[src/rtl/data_mem_arb_pkg.sv]
`default_nettype none
// ============================================================================
// Module      : data_mem_arb_pkg
// Description : Shared types and constants for the data memory arbiter.
// Revision    : 1.0 - initial release
// ============================================================================
package data_mem_arb_pkg;

    localparam logic [2:0] ST_IDLE       = 3'd0;
    localparam logic [2:0] ST_ISSUE      = 3'd1;
    localparam logic [2:0] ST_WAIT_STALL = 3'd2;
    localparam logic [2:0] ST_WAIT_DONE  = 3'd3;
    localparam logic [2:0] ST_RESP       = 3'd4;

    typedef enum logic [2:0] {
        IDLE       = ST_IDLE,
        ISSUE      = ST_ISSUE,
        WAIT_STALL = ST_WAIT_STALL,
        WAIT_DONE  = ST_WAIT_DONE,
        RESP       = ST_RESP
    } arb_state_e;

    localparam logic M0 = 1'b0;
    localparam logic M1 = 1'b1;

    // Access size/sign codes understood by the data memory and the decoder
    localparam logic [3:0] SM_BYTE   = 4'b0001;
    localparam logic [3:0] SM_HALF   = 4'b0011;
    localparam logic [3:0] SM_WORD   = 4'b1111;
    localparam logic [3:0] SM_BYTE_U = 4'b1001;
    localparam logic [3:0] SM_HALF_U = 4'b1011;

    typedef struct packed {
        logic        we;
        logic [31:0] addr;
        logic [31:0] wdata;
        logic [3:0]  sign_mask;
    } mem_req_t;

endpackage
`default_nettype wire

[src/rtl/arb_pick2.sv]
`default_nettype none
// ============================================================================
// Module      : arb_pick2
// Description : Combinational two-way winner select, fixed or round-robin.
// Revision    : 1.0 - initial release
// ============================================================================
module arb_pick2
    import data_mem_arb_pkg::*;
#(
    parameter int ARB_MODE = 1
) (
    input  logic req0_i,
    input  logic req1_i,
    input  logic last_grant_i,
    output logic valid_o,
    output logic winner_o
);

    always_comb begin
        valid_o  = req0_i | req1_i;
        winner_o = M0;
        if (ARB_MODE == 0) begin
            winner_o = req0_i ? M0 : M1;
        end else if (req0_i && req1_i) begin
            winner_o = ~last_grant_i;
        end else begin
            winner_o = req1_i ? M1 : M0;
        end
    end

endmodule
`default_nettype wire

[src/rtl/data_mem_arbiter.sv]
`default_nettype none
// ============================================================================
// Module      : data_mem_arbiter
// Description : Two-master arbiter/sequencer for the stalling data memory port.
// Revision    : 1.0 - initial release
// ============================================================================
module data_mem_arbiter
    import data_mem_arb_pkg::*;
#(
    parameter int ARB_MODE       = 1,
    parameter int TIMEOUT_CYCLES = 15
) (
    input  logic        clk,
    input  logic        rst,

    input  logic        m0_req,
    input  logic        m0_we,
    input  logic [31:0] m0_addr,
    input  logic [31:0] m0_wdata,
    input  logic [3:0]  m0_sign_mask,
    output logic [31:0] m0_rdata,
    output logic        m0_done,
    output logic        m0_err,

    input  logic        m1_req,
    input  logic        m1_we,
    input  logic [31:0] m1_addr,
    input  logic [31:0] m1_wdata,
    input  logic [3:0]  m1_sign_mask,
    output logic [31:0] m1_rdata,
    output logic        m1_done,
    output logic        m1_err,

    output logic [31:0] mem_addr,
    output logic [31:0] mem_write_data,
    output logic [3:0]  mem_sign_mask,
    output logic        mem_memread,
    output logic        mem_memwrite,
    input  logic [31:0] mem_read_data,
    input  logic        mem_clk_stall
);

    localparam logic [7:0] TIMEOUT_LIM = 8'(TIMEOUT_CYCLES);

    arb_state_e  state_q, state_d;
    logic        grant_q, grant_d;
    logic        last_grant_q, last_grant_d;
    logic [7:0]  cnt_q, cnt_d;
    mem_req_t    pay_q, pay_d;
    logic [31:0] rdata_q, rdata_d;
    logic        err_q, err_d;
    logic        rd_q, rd_d;
    logic        wr_q, wr_d;
    logic [1:0]  done_q, done_d;

    logic        pick_valid;
    logic        pick_winner;
    mem_req_t    m0_pay;
    mem_req_t    m1_pay;
    logic [7:0]  cnt_inc;
    logic [1:0]  done_sel;

    assign m0_pay   = '{we: m0_we, addr: m0_addr, wdata: m0_wdata, sign_mask: m0_sign_mask};
    assign m1_pay   = '{we: m1_we, addr: m1_addr, wdata: m1_wdata, sign_mask: m1_sign_mask};
    assign cnt_inc  = cnt_q + 8'd1;
    assign done_sel = (grant_q == M1) ? 2'b10 : 2'b01;

    arb_pick2 #(
        .ARB_MODE (ARB_MODE)
    ) u_pick (
        .req0_i       (m0_req),
        .req1_i       (m1_req),
        .last_grant_i (last_grant_q),
        .valid_o      (pick_valid),
        .winner_o     (pick_winner)
    );

    always_comb begin
        state_d      = state_q;
        grant_d      = grant_q;
        last_grant_d = last_grant_q;
        cnt_d        = cnt_q;
        pay_d        = pay_q;
        rdata_d      = rdata_q;
        err_d        = err_q;
        rd_d         = 1'b0;
        wr_d         = 1'b0;
        done_d       = 2'b00;

        case (state_q)
            IDLE: begin
                // A busy memory may still be finishing an access orphaned by reset
                if (pick_valid && !mem_clk_stall) begin
                    grant_d      = pick_winner;
                    last_grant_d = pick_winner;
                    pay_d        = (pick_winner == M1) ? m1_pay : m0_pay;
                    rd_d         = ~pay_d.we;
                    wr_d         = pay_d.we;
                    state_d      = ISSUE;
                end
            end
            ISSUE: begin
                cnt_d   = '0;
                state_d = WAIT_STALL;
            end
            WAIT_STALL: begin
                cnt_d = cnt_inc;
                if (cnt_inc == TIMEOUT_LIM) begin
                    rdata_d = '0;
                    err_d   = 1'b1;
                    done_d  = done_sel;
                    state_d = RESP;
                end else if (mem_clk_stall) begin
                    state_d = WAIT_DONE;
                end
            end
            WAIT_DONE: begin
                cnt_d = cnt_inc;
                if (!mem_clk_stall) begin
                    rdata_d = pay_q.we ? 32'd0 : mem_read_data;
                    err_d   = 1'b0;
                    done_d  = done_sel;
                    state_d = RESP;
                end else if (cnt_inc == TIMEOUT_LIM) begin
                    rdata_d = '0;
                    err_d   = 1'b1;
                    done_d  = done_sel;
                    state_d = RESP;
                end
            end
            RESP: begin
                state_d = IDLE;
            end
            default: begin
                state_d = IDLE;
            end
        endcase
    end

    always_ff @(posedge clk or posedge rst) begin
        if (rst) begin
            state_q      <= IDLE;
            grant_q      <= M0;
            last_grant_q <= M1;
            cnt_q        <= '0;
            pay_q        <= '0;
            rdata_q      <= '0;
            err_q        <= 1'b0;
            rd_q         <= 1'b0;
            wr_q         <= 1'b0;
            done_q       <= 2'b00;
        end else begin
            state_q      <= state_d;
            grant_q      <= grant_d;
            last_grant_q <= last_grant_d;
            cnt_q        <= cnt_d;
            pay_q        <= pay_d;
            rdata_q      <= rdata_d;
            err_q        <= err_d;
            rd_q         <= rd_d;
            wr_q         <= wr_d;
            done_q       <= done_d;
        end
    end

    assign mem_addr       = pay_q.addr;
    assign mem_write_data = pay_q.wdata;
    assign mem_sign_mask  = pay_q.sign_mask;
    assign mem_memread    = rd_q;
    assign mem_memwrite   = wr_q;

    // Response fields are only meaningful alongside the done pulse
    assign m0_done  = done_q[0];
    assign m1_done  = done_q[1];
    assign m0_err   = done_q[0] & err_q;
    assign m1_err   = done_q[1] & err_q;
    assign m0_rdata = done_q[0] ? rdata_q : 32'd0;
    assign m1_rdata = done_q[1] ? rdata_q : 32'd0;

endmodule
`default_nettype wire

[config.mk]
export PLATFORM = asap7
export DESIGN_NAME = data_mem_arbiter
export DESIGN_NICKNAME = d
export VERILOG_FILES = /design/src/rtl/data_mem_arb_pkg.sv /design/src/rtl/arb_pick2.sv /design/src/rtl/data_mem_arbiter.sv
export SDC_FILE = /design/constraint.sdc
export NUM_CORES = 1
export LEC_CHECK = 0
export BUFFER_PORTS_ARGS = -buffer_cell BUFx2_ASAP7_75t_R
export CAP_MARGIN = 20
export CORE_UTILIZATION = 47
export CORNER = WC
export CTS_BUF_LIST = BUFx4_ASAP7_75t_R BUFx8_ASAP7_75t_R
export DETAILED_ROUTE_END_ITERATION = 16
export GPL_ROUTABILITY_DRIVEN = 1
export PLACE_DENSITY = 0.83
export RECOVER_POWER = 25
export SYNTH_ARGS = -nofsm -noshare
export SYNTH_HDL_FRONTEND = slang
export SYNTH_SLANG_ARGS = --single-unit
[constraint.sdc]
# times in ps, capacitances in fF
create_clock -name clk -period 850 [get_ports clk]
set_input_delay 0 -clock clk [delete_from_list [all_inputs] [get_ports clk]]
set_output_delay 0 -clock clk [all_outputs]
set_load 2 [all_outputs]
==> impl_metrics.tcl, run 1 <==
set metrics [dict create \
    outcome "finished, violations left" \
    failed_checks "max-slew violations" \
    worstMarginPinSlew_ps 426.5 \
    nNetsFinal 1649 \
    dpl_cell_area_um2 125.7 \
    synth.yosys.seq_area_share_pct 42.56 \
    clk_latency_ps 112 \
    startpoint_type "register" \
    finalMaxSlewViolations 110 \
    cts_hold_buf 254 \
    timing.final.crit_period_ps 568.1 \
    synth-main-ff-cell "DFFASRHQNx1" \
    first_global_vias 9339 \
    synthSimpleGateAreaFrac_pct 14.24 \
    grt_remaining_overflow 0 \
    hold_viol_final 0 \
    cts_max_level 4 \
    use_m3_pct 24.51 \
    core_um2 222.1 \
    die_x_um 17.02 \
    start_util_pct 47.71 \
    clk_pin_slew_ps 23 \
    endpoint_kind "register" \
    slowest_delay_ps 145 \
    cts_tree "built" \
    port_buffers 312 \
    clockBufferDepth 2 \
    numCtsBuffers 17 \
    place.gp.congestion 0.5513 \
    max_freq_mhz 1760 \
    synth_fa_ha_area_share_pct 0 \
    wl_per_cell_um 1.957 \
    fin_ws_ps 281.9 \
    synth_compound_area_share_pct 26.00 \
    finalCritPeriodShare_pct 66.83 \
    async_flop_share_pct 100.0 \
    hold_path.class "in2reg" \
    synth_comb_area_leader "compound AO/OA/AOI/OAI gates" \
    clock_skew_ps 7.155 \
    cp_num_buf_inv 1 \
    setup.worst_path.class "reg2reg" \
    cp_data_required_time_ps 931 \
    synth_area_per_cell_um2 0.1266 \
    use_m4_pct 6.095 \
    die_area_um2 289.5 \
    grt-busiest-layer "M2" \
    area_delta_synth_final_pct 45.91 \
    dr.pass1.iters 4 \
    hpwl_um 1889 \
    synthCells 837 \
    critPathTopFamily "simple AND/OR/NAND/NOR gates" \
    power_density_nw_per_um2 4755 \
    drc 0 \
    synth_area_um2 106.0 \
    place_ws_ps 301.9 \
    final_area_um2 154.6 \
    diodes 0 \
    clock-sinks 119 \
    rows 55 \
    relSlewSlack_pct -33.29 \
    ys_warn_count 1 \
    path_cells "NAND2x1, OR4x1, BUFx6f, OA21x2" \
    critPathArrivalTime_ps 650 \
    synth_cell_types 24 \
    routed_wl_um 3124 \
    initialDrtViolationCount 176 \
    ant_nets 0 \
    clockRootBuffer "BUFx4" \
    vdd_drop_max_mv 1.682 \
    ys_seq_elements 119 \
    setup_tns_ps 0 \
    setup_viol 0 \
    p_leak_nw 1648 \
    drv_cap 0 \
    grt_max_degree 71 \
    die_h_um 17.02 \
    grt_use_m2_pct 25.14 \
    postCtsSetupBuffers 0 \
    ioPinCount 313 \
    vias_per_cell 6.404 \
    cp_slowest_cell "OR4x1" \
    drive_gt1_share_pct 57.60 \
    path_max_fanout 64 \
    grt_usage_pct 12.06 \
    synth_xor_area_share_pct 0.3027 \
    grt_pass1_wl_um 4524 \
    via_count 10221 \
    rsz0062_at_grt "false" \
]
-- metal layers --
metal	part of all wire, %	wire length [um]	vias to the layer above
M6	0	0	0
M3	50	1577	945
M7	0	0	-
M1	-	-	3819
M5	4.2	132	0
M4	16	491	149
M2	30	923	5308
-- final cells by class --
type / instances / area [um^2]
Clock buffer: 22 / 3.703
Multi-Input combinational cell: 434 / 42.97
Clock inverter: 9 / 0.5978
Sequential cell: 119 / 45.11
Fill cell: 967 / 67.49
Tie cell: 119 / 5.205
Tap cell: 110 / 3.208
Timing Repair Buffer: 664 / 48.61
Inverter: 119 / 5.234
-- kinds of logic (layout without fill, tap and decap cells) --
| logic type | count (synthesis) | after routing |
|---|---|---|
| compound gates | 261 | 261 |
| buf+inv | 283 | 814 |
| simple gates | 171 | 171 |
| xor+xnor | 2 | 2 |
| other cells | 1 | 119 |
| flops | 119 | 119 |
-- cells in the mapped netlist (all sizes together), types with 2 or more instances --
library cell	number	area [um^2]
NOR2	70	6.124
OA211	73	8.515
AO21	75	6.561
AND3	4	0.3499
BUF	164	12.64
OR4	6	0.6124
DFFASRHQN	119	45.11
AND2	6	0.5249
OR2	5	0.4374
OAI21	7	0.8165
OA21	70	7.144
NAND2	75	6.561
INV	119	5.220
XOR2	2	0.3208
AO32	33	3.849
OR3	3	0.2624
OA31	2	0.4374
-- stage by stage --
stage	total power [mW]	std cells	util, %	hold WS, ps
after floorplan	0.5529	955	-	24.89
after global placement	0.5617	1225	56.57	40.87
after detailed placement	0.5667	1225	56.57	40.98
after CTS	0.7213	1510	66.88	-49.98
after global routing	0.7591	1596	69.62	0.1362
final	0.7353	1596	69.62	3.382
-- state kept, by name, indices dropped and copies added (netlist names) --
| register | flops |
|---|---|
| done_q | 2 |
| mem_memwrite | 1 |
| mem_addr | 32 |
| rdata_q | 32 |
| mem_memread | 1 |
| mem_sign_mask | 4 |
| pay_q | 1 |
| mem_write_data | 32 |
| err_q | 1 |
| cnt_q | 8 |
| state_q | 3 |
| last_grant_q | 1 |
| grant_q | 1 |
-- worst reg2reg max path, stage by stage, from the launching register on --
cell	delay (ps)
DFFASRHQNx1	139
NAND2x1	47
OR4x1	145
BUFx6f	114
OA21x2	92
-- report_power, final --
group          internal, mW  leakage (nW)  switching (mW)  total [mW]
clock network        0.0680          77.4          0.0488       0.117
logic                 0.184          1290           0.160       0.346
registers             0.214           285          0.0580       0.273
total                 0.467          1650           0.267       0.735
-- placed cells by master, fill, tap and decap left out, drive strengths merged --
master / netlist / layout
AND2: 6 / 6
AND3: 4 / 4
AND4: 1 / 1
AO21: 75 / 75
AO211: 1 / 1
AO32: 33 / 33
BUF: 164 / 686
DFFASRHQN: 119 / 119
INV: 119 / 128
NAND2: 75 / 75
NOR2: 70 / 70
OA21: 70 / 70
OA211: 73 / 73
OA31: 2 / 2
OAI21: 7 / 7
OR2: 5 / 5
OR3: 3 / 3
OR4: 6 / 6
OR5: 1 / 1
TIEHI: 1 / 119
XOR2: 2 / 2
-- final timing paths --
path / from / slack (ps) / end / depth (start not counted)
hold reg to reg: err_q / 99 / err_q / 1
setup / recovery: state_q[2] / 282 / mem_addr[7] / 4
hold / removal: mem_read_data[26] / 3 / rdata_q[26] / 5
max in group asynchronous: rst / 424 / last_grant_q / 7
setup reg to reg: state_q[2] / 282 / mem_addr[7] / 4
min in group asynchronous: rst / 45 / mem_addr[30] / 6
Power figures use the tool's default switching activity.
==> run 2, diff against run 1 <==
--- a/config.mk
+++ b/config.mk
@@ -5,6 +5,7 @@
 export SDC_FILE = /design/constraint.sdc
 export NUM_CORES = 1
 export LEC_CHECK = 0
+export ABC_AREA = 1
 export BUFFER_PORTS_ARGS = -buffer_cell BUFx2_ASAP7_75t_R
 export CAP_MARGIN = 20
 export CORE_UTILIZATION = 47
==> constraint.sdc (replaced) <==
# times in ps, capacitances in fF
create_clock -name clk -period 553 [get_ports clk]
set_input_delay 0 -clock clk [delete_from_list [all_inputs] [get_ports clk]]
set_output_delay 0 -clock clk [all_outputs]
set_load 2 [all_outputs]
==> run 2 against run 1 <==
- the run now ends clean
- synthesized area fell by 3.2%
- total power rose by 60%
- wire length rose by 19%
- combinational power rose by 64%
- sequential share of layout area fell by 2.8 points
==> impl_metrics.tcl, run 2 <==
set metrics [dict create \
    r2r_cells 12 \
    outcome "completed" \
    synth_area_um2 102.6 \
    p_sw_share_pct 39.47 \
    regArea_um2 45.11 \
    multiInputGateArea_um2 41.13 \
    drv_cap 0 \
    place_ws_ps 53.11 \
    hold_viol_final 0 \
    first_global_vias 8897 \
    critPathTopFamily "simple AND/OR/NAND/NOR gates" \
    nNetsFinal 1877 \
    rows 54 \
    synth_area_per_cell_um2 0.1276 \
    setup_tns_ps 0 \
    dpl_cell_area_um2 126.3 \
    ys_warn_count 1 \
    initialDrtViolationCount 222 \
    startpoint_type "register" \
    routed_wl_um 3706 \
    most-common-layout-cells "865 x BUFx2, 165 x INVx1, 146 x NOR2x1" \
    crit_end "rdata_q[25]" \
    clk_pin_slew_ps 25 \
    slowest_delay_ps 118 \
    clk_latency_ps 113 \
    hold_path.class "in2async" \
    place.gp.congestion 0.5594 \
    wl_m3_um 1877 \
    fillers 764 \
    cp.depth 12 \
    final_area_um2 171.1 \
    vdd_drop_max_mv 2.853 \
    cp_slowest_cell "DFFASRHQNx1" \
    synthSimpleGateAreaFrac_pct 18.52 \
    synth.yosys.seq_area_share_pct 43.97 \
    fin_ws_ps 19.41 \
    setup_viol 0 \
    path_max_fanout 35 \
    yosysTopAreaCell "DFFASRHQNx1" \
    timing.final.crit_period_ps 533.6 \
    grt_pass1_wl_um 4218 \
    synth-main-ff-cell "DFFASRHQNx1" \
    dr.pass1.iters 4 \
    fin_util_pct 79.60 \
    synth_comb_area_leader "compound AO/OA/AOI/OAI gates" \
    path_cells "NOR2x2, NAND2x2, NOR2x2, NAND2x1, AOI21x1, NAND2x1, INVx2, NAND2x2, NAND2x2, BUFx6f, OAI21x1, BUFx2" \
    start_util_pct 47.73 \
    synth_compound_area_share_pct 21.56 \
    endpoint_kind "register" \
    seqPwrFrac_pct 35.5 \
    p_leak_nw 1921 \
    rsz0062_at_grt "false" \
    cp_num_buf_inv 3 \
    grt_usage_pct 11.51 \
    via_count 11369 \
    max_freq_mhz 1874 \
    relSlewSlack_pct 14.06 \
    cts_tree "built" \
    hpwl_um 1781 \
    synth_area_leaders "DFFASRHQNx1 44%, NOR2x1 12%, OAI22x1 9.7%, BUFx2 8.0%, INVx1 7.1%" \
    async_flop_share_pct 100.0 \
    intPower_uw 708.4 \
    die_h_um 16.77 \
    ys_seq_elements 119 \
    ioPinCount 313 \
    setup.worst_path.class "reg2reg" \
    whs_ps 4.184 \
    cp_data_required_time_ps 633 \
    grt_max_degree 79 \
    die_x_um 16.77 \
    p_clk_share_pct 16.0 \
    diodes 0 \
    clock-sinks 119 \
    drc 0 \
    m4WireLength_um 586 \
    r2r_start "cnt_q[1]" \
    finalMaxSlewViolations 0 \
    clock_skew_ps 7.159 \
    synth_fa_ha_area_share_pct 0 \
    numCtsBuffers 17 \
    die_area_um2 281.3 \
    clockBufferDepth 2 \
    power_density_nw_per_um2 6859 \
    wl_per_cell_um 2.033 \
    drive_gt1_share_pct 54.17 \
    rrSetupSlack_ps 19 \
    synthTopCellsByCount "167 x INVx1, 146 x NOR2x1, 119 x DFFASRHQNx1" \
    wl_m2_um 1022 \
    synthCells 804 \
    cts_max_level 4 \
    area_delta_synth_final_pct 66.77 \
    vias_per_cell 6.236 \
    ant_nets 0 \
    critical_path.most_common_cell "NAND2x2" \
    netSwitchingPower_uw 463.1 \
    yosysMostFrequentCell "INVx1" \
    worstMarginPinSlew_ps 275.0 \
    port_buffers 312 \
    pwr-share-comb_pct 48.4 \
    critPathArrivalTime_ps 614 \
    r2r-end "rdata_q[25]" \
    synth_xor_area_share_pct 0 \
    grt_remaining_overflow 0 \
    synth_cell_types 22 \
    clockRootBuffer "BUFx4" \
    synth.top_cell.area_share_pct 43.97 \
    cp-startpoint "cnt_q[1]" \
    finalCritPeriodShare_pct 96.49 \
    core_um2 214.9 \
    final_common_cell "BUFx2" \
]
run 2: changes by cell type in the layout (fill, tap and decap cells not counted), moves of 27 or more:
| cell | change |
|---|---|
| BUFx2 | +205 |
| NOR2x1 | +76 |
| OA211x2 | -73 |
| OA21x2 | -68 |
| OAI22x1 | +68 |
| INVx1 | +48 |
| NAND2x1 | -35 |
| AO32x1 | -30 |
| OAI21x1 | +27 |
run 2: how the worst min path moves through the flow:
stage | end | slack, ps | from | cells past startpoint
2_1_floorplan | rdata_q[0] | 10 | mem_read_data[0] | 2
3_3_place_gp | rdata_q[8] | 37 | mem_read_data[8] | 3
3_5_place_dp | rdata_q[27] | 38 | mem_read_data[27] | 3
4_1_cts | mem_write_data[2] | -86 | m1_wdata[2] | 3
5_1_grt | err_q | 4 | mem_clk_stall | 5
6_report | rdata_q[15] | 4 | rst | 5
run 2: layout make-up:
class | count | share of cell area [%]
Sequential cell | 119 | 26.37
Inverter | 168 | 4.355
Timing Repair Buffer | 876 | 37.64
Multi-Input combinational cell | 401 | 24.04
Tap cell | 108 | 1.841
Tie cell | 119 | 3.042
Clock buffer | 19 | 1.900
Clock inverter | 13 | 0.8096
run 2: power by group through the flow:
stage / clock network [mW] / logic (mW) / registers [mW]
CTS: 0.188 / 0.475 / 0.408
detailed placement: 0 / 0.391 / 0.411
floorplan: 0 / 0.340 / 0.399
finish: 0.188 / 0.568 / 0.417
global placement: 0 / 0.386 / 0.410
global route: 0.195 / 0.588 / 0.421
run 2: per-layer routing:
layer / track usage [%] / vias up / share of wire, %
M7: 0 / - / 0
M6: 0 / 0 / 0
M5: 4.235 / 2 / 5.9
M4: 6.745 / 214 / 16
M3: 22.80 / 1255 / 51
M2: 23.00 / 5806 / 28
M1: - / 4092 / -
run 2: worst reg2reg max path, delay by kind of cell, from the launching register on:
kind,cells,stage delay [ps]
AND/OR/NAND/NOR,7,207
buffers and inverters,3,105
flip-flops,1,118
AO/OA/AOI/OAI,2,70
run 2: metrics by stage:
step	cells	total power [mW]
finish	1823	1.173
global placement	1240	0.7959
floorplan	922	0.7395
detailed placement	1240	0.8029
CTS	1528	1.072
global route	1823	1.205
run 2: repair_timing:
| item | 4_1_cts | 5_1_grt |
|---|---|---|
| setup buffers | 0 | 1 |
| resized for setup | 0 | 0 |
| hold buffers | 256 | 294 |
| hold endpoints to repair | 183 | 164 |
| setup endpoints to repair | 0 | 3 |
run 2: cells by family (layout without fill, tap and decap cells):
kind of cell | count (synthesis) | count (layout)
compound gates | 191 | 191
buf+inv | 283 | 1076
flops | 119 | 119
other cells | 1 | 119
simple gates | 210 | 210
==> run 3, diff against run 2 <==
--- a/config.mk
+++ b/config.mk
@@ -13,6 +13,7 @@
 export CTS_BUF_LIST = BUFx4_ASAP7_75t_R BUFx8_ASAP7_75t_R
 export DETAILED_ROUTE_END_ITERATION = 16
 export GPL_ROUTABILITY_DRIVEN = 1
+export GPL_TIMING_DRIVEN = 0
 export PLACE_DENSITY = 0.83
 export RECOVER_POWER = 25
 export SYNTH_ARGS = -nofsm -noshare
==> run 3 against run 2 <==
- the flow now finishes with violations (negative setup slack)
- cell area is 4.3% higher
- die area did not move
- total power grew 6.9%
- count of clock-buffer cells in the layout grew 2
- register-to-register slack worse by 22 ps
- first-iteration DRC count up 5.0%
- core utilization is 3.4 points higher
- flip-flop and latch count stayed put
- combinational power is 15% higher
- sequential power barely moved
- largest cell class unchanged
==> impl_metrics.tcl, run 3 (synthesis results as in run 2) <==
set metrics [dict create \
    r2r_start "state_q[2]" \
    drv_cap 0 \
    cp_data_required_time_ps 636 \
    numCtsBuffers 17 \
    setup_tns_ps -5.735 \
    r2r-end "mem_addr[11]" \
    rows 54 \
    p_leak_nw 2049 \
    initialDrtViolationCount 233 \
    wl_m3_um 2133 \
    clk_latency_ps 115 \
    clock-sinks 119 \
    hold_path.class "in2async" \
    clockRootBuffer "BUFx4" \
    setup.worst_path.class "reg2reg" \
    vdd_drop_max_mv 2.618 \
    total_power_mw 1.255 \
    dr.pass1.iters 4 \
    ioPinCount 313 \
    hold_viol_final 0 \
    die_area_um2 281.3 \
    ant_nets 0 \
    endpoint_kind "register" \
    core_um2 214.9 \
    finalMaxSlewViolations 0 \
    cp-startpoint "state_q[2]" \
    setup_viol 3 \
    diodes 0 \
    cts_tree "built" \
    fin_ws_ps -2.370 \
    fin_util_pct 83.00 \
    clock_skew_ps 6.922 \
    outcome "finished, violations left" \
    die_x_um 16.77 \
    r2r_cells 8 \
    timing.final.crit_period_ps 555.4 \
    grt_pass1_wl_um 4594 \
    relSlewSlack_pct 15.58 \
    area_delta_synth_final_pct 73.91 \
    most-common-layout-cells "979 x BUFx2, 166 x INVx1, 146 x NOR2x1" \
    path_max_fanout 10 \
    cts_max_level 4 \
    routed_wl_um 4187 \
    grt_max_degree 42 \
    max_freq_mhz 1801 \
    drive_gt1_share_pct 56.70 \
    port_buffers 312 \
    grt_usage_pct 12.61 \
    worstMarginPinSlew_ps 270.1 \
    clockBufferDepth 2 \
    power_density_nw_per_um2 7035 \
    place.gp.congestion 0.5736 \
    hpwl_um 2000 \
    failed_checks "negative setup slack" \
    m4WireLength_um 691 \
    wl_per_cell_um 2.172 \
    critPathArrivalTime_ps 638 \
    final_common_cell "BUFx2" \
    via_count 12256 \
    grt_remaining_overflow 0 \
    first_global_vias 9650 \
    rrSetupSlack_ps -2 \
    die_h_um 16.77 \
    cts_resized 0 \
    clk_pin_slew_ps 23 \
    finalCritPeriodShare_pct 100.4 \
    vias_per_cell 6.357 \
    startpoint_type "register" \
    crit_end "mem_addr[11]" \
    wl_m2_um 1096 \
    start_util_pct 47.73 \
    drc 0 \
    nNetsFinal 1984 \
]
[run 3: cell count changes in the layout (fill, tap and decap cells not counted), sizes merged]
cell,before,now
BUF,895,1004
INV,180,177
CKINVDC,1,0
[run 3: layer usage]
layer | track usage (%) | part of all wire, %
M3 | 26.31 | 51
M2 | 23.78 | 26
M4 | 7.565 | 17
M7 | 0 | 0
M6 | 0 | 0
M5 | 4.221 | 6.3
[run 3: worst min path at each step]
stage,slack [ps],startpoint,cells past startpoint,endpoint
5_1_grt,0.1,rst,6,rdata_q[5]
6_report,3,rst,6,rdata_q[5]
4_1_cts,-83,m1_addr[4],3,mem_addr[4]
3_5_place_dp,16,rst,2,rdata_q[9]
2_1_floorplan,10,mem_read_data[0],2,rdata_q[0]
3_3_place_gp,37,mem_read_data[9],3,rdata_q[9]
[run 3: area by class of cell]
| cell class | count | area (um^2) |
|---|---|---|
| buffer | 115 | 8.952 |
| clock buffer | 21 | 3.528 |
| clock inverter | 9 | 0.6269 |
| fill | 666 | 36.54 |
| inverter | 168 | 7.421 |
| multi-input combinational | 401 | 41.12 |
| sequential | 119 | 45.11 |
| tap | 108 | 3.149 |
| tie | 119 | 5.205 |
| timing repair buffer | 868 | 63.29 |
[run 3: repair_timing]
action / CTS / global route
hold buffers: 276 / 275
endpoints found under the setup margin: 0 / 18
setup buffers: 0 / 2
hold endpoints to repair: 184 / 81
[run 3: worst max-delay path, stage by stage (launching register included)]
cell and delay (ps):
DFFASRHQNx1 106, AND3x1 66, INVx1 24, NOR2x1 53, INVx1 85, BUFx2 77
AO21x1 47, OAI22x1 25, BUFx2 37
[run 3: report_power, final]
group,switching [mW],internal (mW)
Combinational,0.311,0.341
Clock,0.0816,0.100
Sequential,0.0969,0.322
Total,0.490,0.763
[run 3: through the flow]
stage | area, um^2 | hold slack [ps] | worst slack, ps | instances
after detailed placement | 134.7 | 15.80 | 51.85 | 1345
after CTS | 158.9 | -82.98 | 19.05 | 1651
after global placement | 133.7 | 37.20 | 49.60 | 1342
after floorplan | 107.8 | 9.646 | 84.97 | 922
after global routing | 178.4 | 0.1476 | -10.13 | 1928
final | 178.4 | 3.454 | -2.370 | 1928
